**config.mk**
```make
export PLATFORM = asap7
export DESIGN_NAME = seq_mag_comp
export DESIGN_NICKNAME = d
export VERILOG_FILES = /design/src/rtl/seq_mag_comp.sv
export SDC_FILE = /design/constraint.sdc
export NUM_CORES = 1
export LEC_CHECK = 0
export BUFFER_PORTS_ARGS = -buffer_cell BUFx4_ASAP7_75t_R
export CAP_MARGIN = 15
export CORE_MARGIN = 0.75
export CORE_UTILIZATION = 49
export CORNER = TC
export DETAILED_ROUTE_END_ITERATION = 10
export GPL_TIMING_DRIVEN = 0
export MAX_ROUTING_LAYER = M5
export PLACE_DENSITY = 0.77
export SLEW_MARGIN = 20
export SYNTH_ARGS = -nofsm -noshare
export SYNTH_HDL_FRONTEND = slang
export SYNTH_SLANG_ARGS = --single-unit
```
**constraint.sdc**
```tcl
# times in ps, capacitances in fF
create_clock -name clk -period 230 [get_ports clk]
set_input_delay 11.5 -clock clk [delete_from_list [all_inputs] [get_ports clk]]
set_output_delay 11.5 -clock clk [all_outputs]
set_load 1 [all_outputs]
```
**src/rtl/seq_mag_comp.sv**
```systemverilog
`default_nettype none
// ============================================================================
//  Module      : seq_mag_comp
//  Description : Multi-cycle magnitude comparator. Two WIDTH-bit operands are
//                compared MSB-first, STEP bits per clock. The compare stops on
//                the first slice that differs. Unsigned and two's-complement
//                signed modes are supported. Control uses a start/busy/done
//                handshake.
//  Revision    : 1.0  initial release
// ----------------------------------------------------------------------------
//  Parameters
//    WIDTH      operand width in bits (>= 2)
//    STEP       bits examined per cycle; must divide WIDTH evenly
//  Ports
//    clk        clock; all state changes on the rising edge
//    rst        synchronous, active-high reset
//    start      compare request; sampled only while busy = 0
//    is_signed  1 = two's-complement compare; captured with start
//    a, b       operands; captured with start
//    busy       a compare is in progress
//    done       one-cycle pulse; the result is valid from this cycle
//    greater    A > B (held until the next accept or reset)
//    less       A < B (held until the next accept or reset)
//    equal      A == B (held until the next accept or reset)
// ============================================================================
module seq_mag_comp #(
  parameter int WIDTH = 8,
  parameter int STEP  = 2
) (
  input  logic             clk,
  input  logic             rst,
  input  logic             start,
  input  logic             is_signed,
  input  logic [WIDTH-1:0] a,
  input  logic [WIDTH-1:0] b,
  output logic             busy,
  output logic             done,
  output logic             greater,
  output logic             less,
  output logic             equal
);

  localparam int NSLICE = WIDTH / STEP;
  localparam int IDX_W  = (NSLICE > 1) ? $clog2(NSLICE) : 1;
  localparam logic [IDX_W-1:0] LAST_IDX = IDX_W'(NSLICE - 1);

  typedef enum logic [0:0] {
    S_IDLE    = 1'b0,
    S_COMPARE = 1'b1
  } state_t;

  state_t           r_state;
  logic [IDX_W-1:0] r_idx;

  // Operand copies. Each compare cycle shifts them left by STEP bits, so the
  // slice under test always sits at the top of the register. This avoids a
  // variable part-select driven by the slice index.
  logic [WIDTH-1:0] r_a;
  logic [WIDTH-1:0] r_b;

  logic [STEP-1:0]  w_slice_a;
  logic [STEP-1:0]  w_slice_b;
  logic             w_last;

  assign w_slice_a = r_a[WIDTH-1 -: STEP];
  assign w_slice_b = r_b[WIDTH-1 -: STEP];
  assign w_last    = (r_idx == LAST_IDX);

  always_ff @(posedge clk) begin
    if (rst) begin
      r_state <= S_IDLE;
      r_idx   <= '0;
      r_a     <= '0;
      r_b     <= '0;
      busy    <= 1'b0;
      done    <= 1'b0;
      greater <= 1'b0;
      less    <= 1'b0;
      equal   <= 1'b0;
    end else begin
      // done is a single-cycle pulse unless it is set again below.
      done <= 1'b0;

      case (r_state)
        S_IDLE: begin
          if (start) begin
            // In signed mode the MSB is inverted. This maps two's-complement
            // values to offset binary, so the plain unsigned slice compare
            // gives the signed ordering.
            r_a     <= {a[WIDTH-1] ^ is_signed, a[WIDTH-2:0]};
            r_b     <= {b[WIDTH-1] ^ is_signed, b[WIDTH-2:0]};
            r_idx   <= '0;
            greater <= 1'b0;
            less    <= 1'b0;
            equal   <= 1'b0;
            busy    <= 1'b1;
            r_state <= S_COMPARE;
          end
        end

        S_COMPARE: begin
          if (w_slice_a != w_slice_b) begin
            // The first differing slice from the top decides the ordering.
            greater <= (w_slice_a > w_slice_b);
            less    <= (w_slice_a < w_slice_b);
            done    <= 1'b1;
            busy    <= 1'b0;
            r_state <= S_IDLE;
          end else if (w_last) begin
            equal   <= 1'b1;
            done    <= 1'b1;
            busy    <= 1'b0;
            r_state <= S_IDLE;
          end else begin
            r_idx   <= r_idx + IDX_W'(1);
            r_a     <= r_a << STEP;
            r_b     <= r_b << STEP;
          end
        end

        default: begin
          r_state <= S_IDLE;
          busy    <= 1'b0;
        end
      endcase
    end
  end

endmodule
`default_nettype wire

```
==> results of run 1 <==
-- per-stage QoR --
stage	power [mW]	instances	hold slack, ps	setup WS, ps
floorplan	0.263	129	21.9	-18.5
global placement	0.284	194	44.3	-30.9
detailed placement	0.285	194	45.2	-32.4
CTS	0.356	214	0.111	-10.6
global route	0.375	221	-0.333	-19.4
finish	0.362	221	2.59	-10.9
-- sequential cells by signal, indices dropped and copies added (netlist names) --
register  count
r_a           8
r_state       1
less          1
r_b           8
greater       1
done          1
busy          1
equal         1
r_idx         2
-- cells by family after synthesis --
| logic type | share of synthesized area, % |
|---|---|
| AO/OA/AOI/OAI | 24.3 |
| AND/OR/NAND/NOR | 21.6 |
| XOR/XNOR | 4.72 |
| adder cells (fa/ha/maj) | 0.773 |
| flip-flops | 41.2 |
| buffers and inverters | 7.38 |
-- synthesized netlist by cell type, drive strengths merged --
master / number / share of area [%]
DFFHQN: 24 / 41
NOR2: 17 / 8.8
AO21: 14 / 7.2
NAND2: 14 / 7.6
OA211: 12 / 8.2
INV: 10 / 2.6
BUF: 9 / 4.8
OA21: 5 / 3.0
AO32: 4 / 2.7
AND2: 3 / 1.5
OR3: 3 / 1.6
XNOR2: 3 / 2.8
AND3: 2 / 1.0
AOI21: 2 / 1.4
OAI22: 2 / 1.7
XOR2: 2 / 1.9
AND4: 1 / 0.60
MAJ: 1 / 0.77
OR2: 1 / 0.52
-- layer usage --
metal / vias to the layer above / wire (microns) / part of all wire, %
M1: 536 / - / -
M2: 642 / 114 / 38
M3: 54 / 160 / 53
M4: 17 / 16 / 5.3
M5: 0 / 11 / 3.6
M6: 0 / 0 / 0
M7: - / 0 / 0
-- worst min-delay path by stage --
stage / startpoint / endpoint / slack (ps) / cells past startpoint
6_report: b[1] / r_b[1] / 3 / 3
3_5_place_dp: rst / less / 45 / 2
3_3_place_gp: rst / less / 44 / 2
5_1_grt: b[1] / r_b[1] / -0.3 / 3
2_1_floorplan: a[1] / r_a[1] / 22 / 1
4_1_cts: a[1] / r_a[1] / 0.1 / 3
-- cell type report --
class,instances,share of cell area [%]
Tap cell,42,5.31
Buffer,8,3.48
Clock inverter,1,0.316
Clock buffer,3,0.949
Inverter,10,1.96
Multi-Input combinational cell,86,38.2
Timing Repair Buffer,47,19.4
Sequential cell,24,30.4
-- report_power, final --
group	total, mW	switching, mW	internal, mW	leakage [nW]
combinational	0.146	0.0613	0.0849	14.8
sequential	0.161	0.0124	0.149	5.40
clock	0.0546	0.0391	0.0155	0.281
-- repair_timing --
action | in CTS | in global routing
hold endpoints to repair | 7 | 3
setup endpoints to repair | 16 | 18
gates cloned | 1 | 0
pin swaps | 4 | 8
setup buffers | 8 | 5
gates resized for setup | 5 | 3
hold buffers | 7 | 3
-- worst reg2reg max path, delay by kind of cell (launching register included) --
family          cells  stage delay [ps]
compound gates      2               59
simple gates        3               72
flops               1               61
buf+inv             2               49
==> results.json, run 1 <==
{
  "regArea_sq_um": 7.00,
  "die_w_microns": 7.39,
  "worst_slack_ps": -10.9,
  "grt_pass1_wl_microns": 505,
  "m4_usage_pct": 2.25,
  "dieArea_sq_um": 54.6,
  "ys_ff_latch": 24,
  "cp_common_cell": "BUFx6f",
  "synth_area_sq_um": 17.0,
  "cp_max_fo": 5,
  "timing.final.crit_share_pct": 105,
  "hold_viol": 0,
  "io_buffer_count": 23,
  "nNetsFinal": 200,
  "drv_slew": 0,
  "crit_path_max_incr_delay_ps": 61,
  "die_height_microns": 7.39,
  "drive_gt1_share_pct": 50.8,
  "crit_family": "simple AND/OR/NAND/NOR gates",
  "via_per_inst": 5.65,
  "power.density_nw_per_um2": 15700,
  "syn_inst": 129,
  "r2r-end": "r_a[4]",
  "syn_area_per_cell_sq_um": 0.132,
  "worst_pin_slew_ps": 52.3,
  "grtUsagem3_pct": 17.3,
  "num_rows": 21,
  "cp.required_ps": 281,
  "outcome": "complete, but fails checks",
  "crit_type": "flop to flop",
  "gr-max-usage-layer": "M3",
  "grt_pass1_vias": 1269,
  "diodes": 0,
  "hpwl_microns": 209,
  "path_buf_inv": 2,
  "route.detailed.drc": 0,
  "cts_sinks": 24,
  "synth_fp_nets": 149,
  "critical_path_arrival_ps": 292,
  "min_period_ps": 241,
  "vias": 1249,
  "drt_iter0_drc": 28,
  "r2r_cells": 7,
  "crit_end": "r_a[4]",
  "violations": "negative setup slack",
  "cts_buffers": 3,
  "finalWirelength_microns": 303,
  "yosys_warnings": 1,
  "setup_viol": 15,
  "slowest_stage": "DFFHQNx1",
  "start_util_pct": 51.4,
  "grt_max_degree": 15,
  "rsz0062_at_grt": "yes",
  "globalplace.congestion": 0.520,
  "max-vdd-ir-drop_mv": 10.7,
  "r2r_slack_ps": -11,
  "syn_to_final_growth_pct": 35.7,
  "clk_latency_ps": 51,
  "ant_nets": 0,
  "cp-startpoint": "r_state",
  "tritoncts": "built",
  "multi_input_area_sq_um": 8.81,
  "fin_util_pct": 69.7,
  "crit_cells": 7,
  "fmax_mhz": 4150,
  "fin_setup_tns_ps": -99.8,
  "layout_common_cells": "DFFHQNx1 (24), BUFx4 (23), BUFx2 (18), NOR2x1 (17), AO21x1 (13)",
  "wl_per_cell_microns": 1.37,
  "layout_commonest_cell": "DFFHQNx1",
  "leakage_nw": 20.5,
  "fin_worst_skew_ps": 5.25,
  "critical_path.endpoint_type": "flop",
  "htree_levels": 1,
  "root_buffer": "BUFx2",
  "r2r_start": "r_state",
  "max_slew_margin_pct": 83.7,
  "clockBufferDepth": 2,
  "core_area_sq_um": 33.1,
  "ys_types": 23,
  "first_pass_iters": 3,
  "crit_chain": "BUFx6f > OR3x2 > OA21x2 > NAND2x2 > BUFx6f > NAND2x1 > OA211x2",
  "ys_seq_area_share_pct": 41.2,
  "cts.clk_slew.worst_paths_ps": 44,
  "drv_cap": 0,
  "hold_class": "input pin to flop",
  "use_m2_pct": 14.8,
  "critPathLaunchType": "flop",
  "design_area_sq_um": 23.1,
  "place_area_sq_um": 20.6,
  "io_pins": 25,
  "overflow": 0,
  "globalRouteTotalUtil_pct": 9.91,
  "fill_cells": 179
}
Note: power is estimated with default switching activity, not from simulation.
==> run 2, diff against run 1 <==
CORE_UTILIZATION = 30   (was 49)
PLACE_DENSITY = 0.53   (was 0.77)
==> run 2 against run 1 <==
  * Cell count increased by 1.8%
  * Flip-flop and latch count is the same
  * Count of clock-buffer cells in the layout is the same
  * The flow still finishes with violations (negative setup slack)
  * Critical endpoint is now r_a[5]
==> results.json, run 2 (synthesis results as in run 1) <==
{
  "outcome": "complete, but fails checks",
  "violations": "negative setup slack",
  "worst_slack_ps": -4.63,
  "dieArea_sq_um": 81.4,
  "fin_setup_tns_ps": -34.8,
  "drt_iter0_drc": 28,
  "drive_gt1_share_pct": 48.5,
  "io_pins": 25,
  "r2r_slack_ps": -5,
  "start_util_pct": 31.0,
  "cts.clk_slew.worst_paths_ps": 39,
  "hold_class": "input pin to flop",
  "nNetsFinal": 193,
  "core_area_sq_um": 54.7,
  "wl_per_cell_microns": 1.45,
  "place_ws_ps": -32.9,
  "grt_max_degree": 13,
  "io_buffer_count": 23,
  "globalplace.congestion": 0.536,
  "hp-start": "rst",
  "die_w_microns": 9.02,
  "place_area_sq_um": 21.0,
  "root_buffer": "BUFx2",
  "critical_path.endpoint_type": "flop",
  "diodes": 0,
  "finalWirelength_microns": 326,
  "min_period_ps": 235,
  "fin_worst_skew_ps": 3.81,
  "vias": 1229,
  "r2r_cells": 7,
  "fmax_mhz": 4260,
  "layout_commonest_cell": "DFFHQNx1",
  "via_per_inst": 5.46,
  "design_area_sq_um": 22.8,
  "worst_pin_slew_ps": 57.0,
  "hpwl_microns": 232,
  "layout_common_cells": "DFFHQNx1 (24), BUFx4 (23), NOR2x1 (17), AO21x1 (14), BUFx2 (13)",
  "r2r_start": "r_b[7]",
  "max-vdd-ir-drop_mv": 3.02,
  "route.detailed.drc": 0,
  "power_mw": 0.356,
  "htree_levels": 1,
  "setup_viol": 11,
  "num_rows": 27,
  "rsz0062_at_grt": "yes",
  "die_height_microns": 9.02,
  "max_slew_margin_pct": 82.2,
  "clockBufferDepth": 2,
  "tritoncts": "built",
  "critical_path_arrival_ps": 286,
  "power.density_nw_per_um2": 15600,
  "overflow": 0,
  "whs_path_depth": 3,
  "reg.largest.list": "r_a (8), r_b (8), r_idx (2)",
  "cp_max_fo": 5,
  "hold_viol": 0,
  "grt_pass1_wl_microns": 554,
  "cp-startpoint": "r_b[7]",
  "cts_buffers": 3,
  "first_pass_iters": 3,
  "leakage_nw": 19.7,
  "drv_cap": 0,
  "globalRouteTotalUtil_pct": 7.15,
  "drv_slew": 0,
  "critPathLaunchType": "flop",
  "ant_nets": 0,
  "clk_latency_ps": 48,
  "cts_sinks": 24,
  "grt_pass1_vias": 1251,
  "cp.required_ps": 281,
  "crit_type": "flop to flop",
  "r2r-end": "r_a[5]",
  "timing.final.crit_share_pct": 102,
  "syn_to_final_growth_pct": 34.3,
  "hold_end": "less"
}
[run 2: layout make-up]
type	instances	area, sq um
repair buffers	39	3.82
fillers	289	31.9
flip-flops and latches	24	7.00
inverters	10	0.467
plain buffers	9	0.948
clock buffers	3	0.219
well taps	54	1.57
multi-input cells	86	8.79
[run 2: power by group]
part           internal, mW  switching (mW)  leakage, nW
combinational        0.0837          0.0621         14.1
sequential            0.149          0.0122         5.40
clock                0.0137          0.0350        0.205
total                 0.246           0.109         19.7
[run 2: metrics by stage]
step           hold slack, ps  cells  utilization, %
4_1_cts                  2.13    225            41.4
5_1_grt                  1.85    225            41.7
2_1_floorplan            21.9    129               -
3_5_place_dp             46.3    206            38.3
6_report                 2.02    225            41.7
3_3_place_gp             45.9    206            38.3
[run 2: per-layer routing]
| layer | GRT usage [%] | share of wire [%] | wire length, microns |
|---|---|---|---|
| M2 | 12.3 | 41 | 134 |
| M3 | 10.9 | 49 | 160 |
| M4 | 1.62 | 5.5 | 18 |
| M5 | 1.80 | 3.7 | 12 |
| M6 | - | 0 | 0 |
| M7 | - | 0 | 0 |
[run 2: critical path: stages (launching register included)]
cell and delay [ps]:
DFFHQNx1 65, XNOR2x2 41, AO21x1 23, BUFx6f 19, NAND2x2 20, BUFx6f 26
NAND2x1 8, OA211x2 34
[run 2: how the worst max path moves through the flow]
stage          endpoint  depth (start not counted)
2_1_floorplan    r_a[6]                          7
4_1_cts          r_a[3]                          7
3_5_place_dp     r_a[3]                          7
5_1_grt          r_a[5]                          7
3_3_place_gp     r_a[6]                          7
6_report         r_a[5]                          7
[run 2: what timing repair did]
item,CTS,global route
hold buffers,5,0
setup endpoints to repair,16,17
gates resized for setup,4,4
hold endpoints to repair,7,0
setup buffers,10,0
gates cloned,1,0
pin swaps,5,5
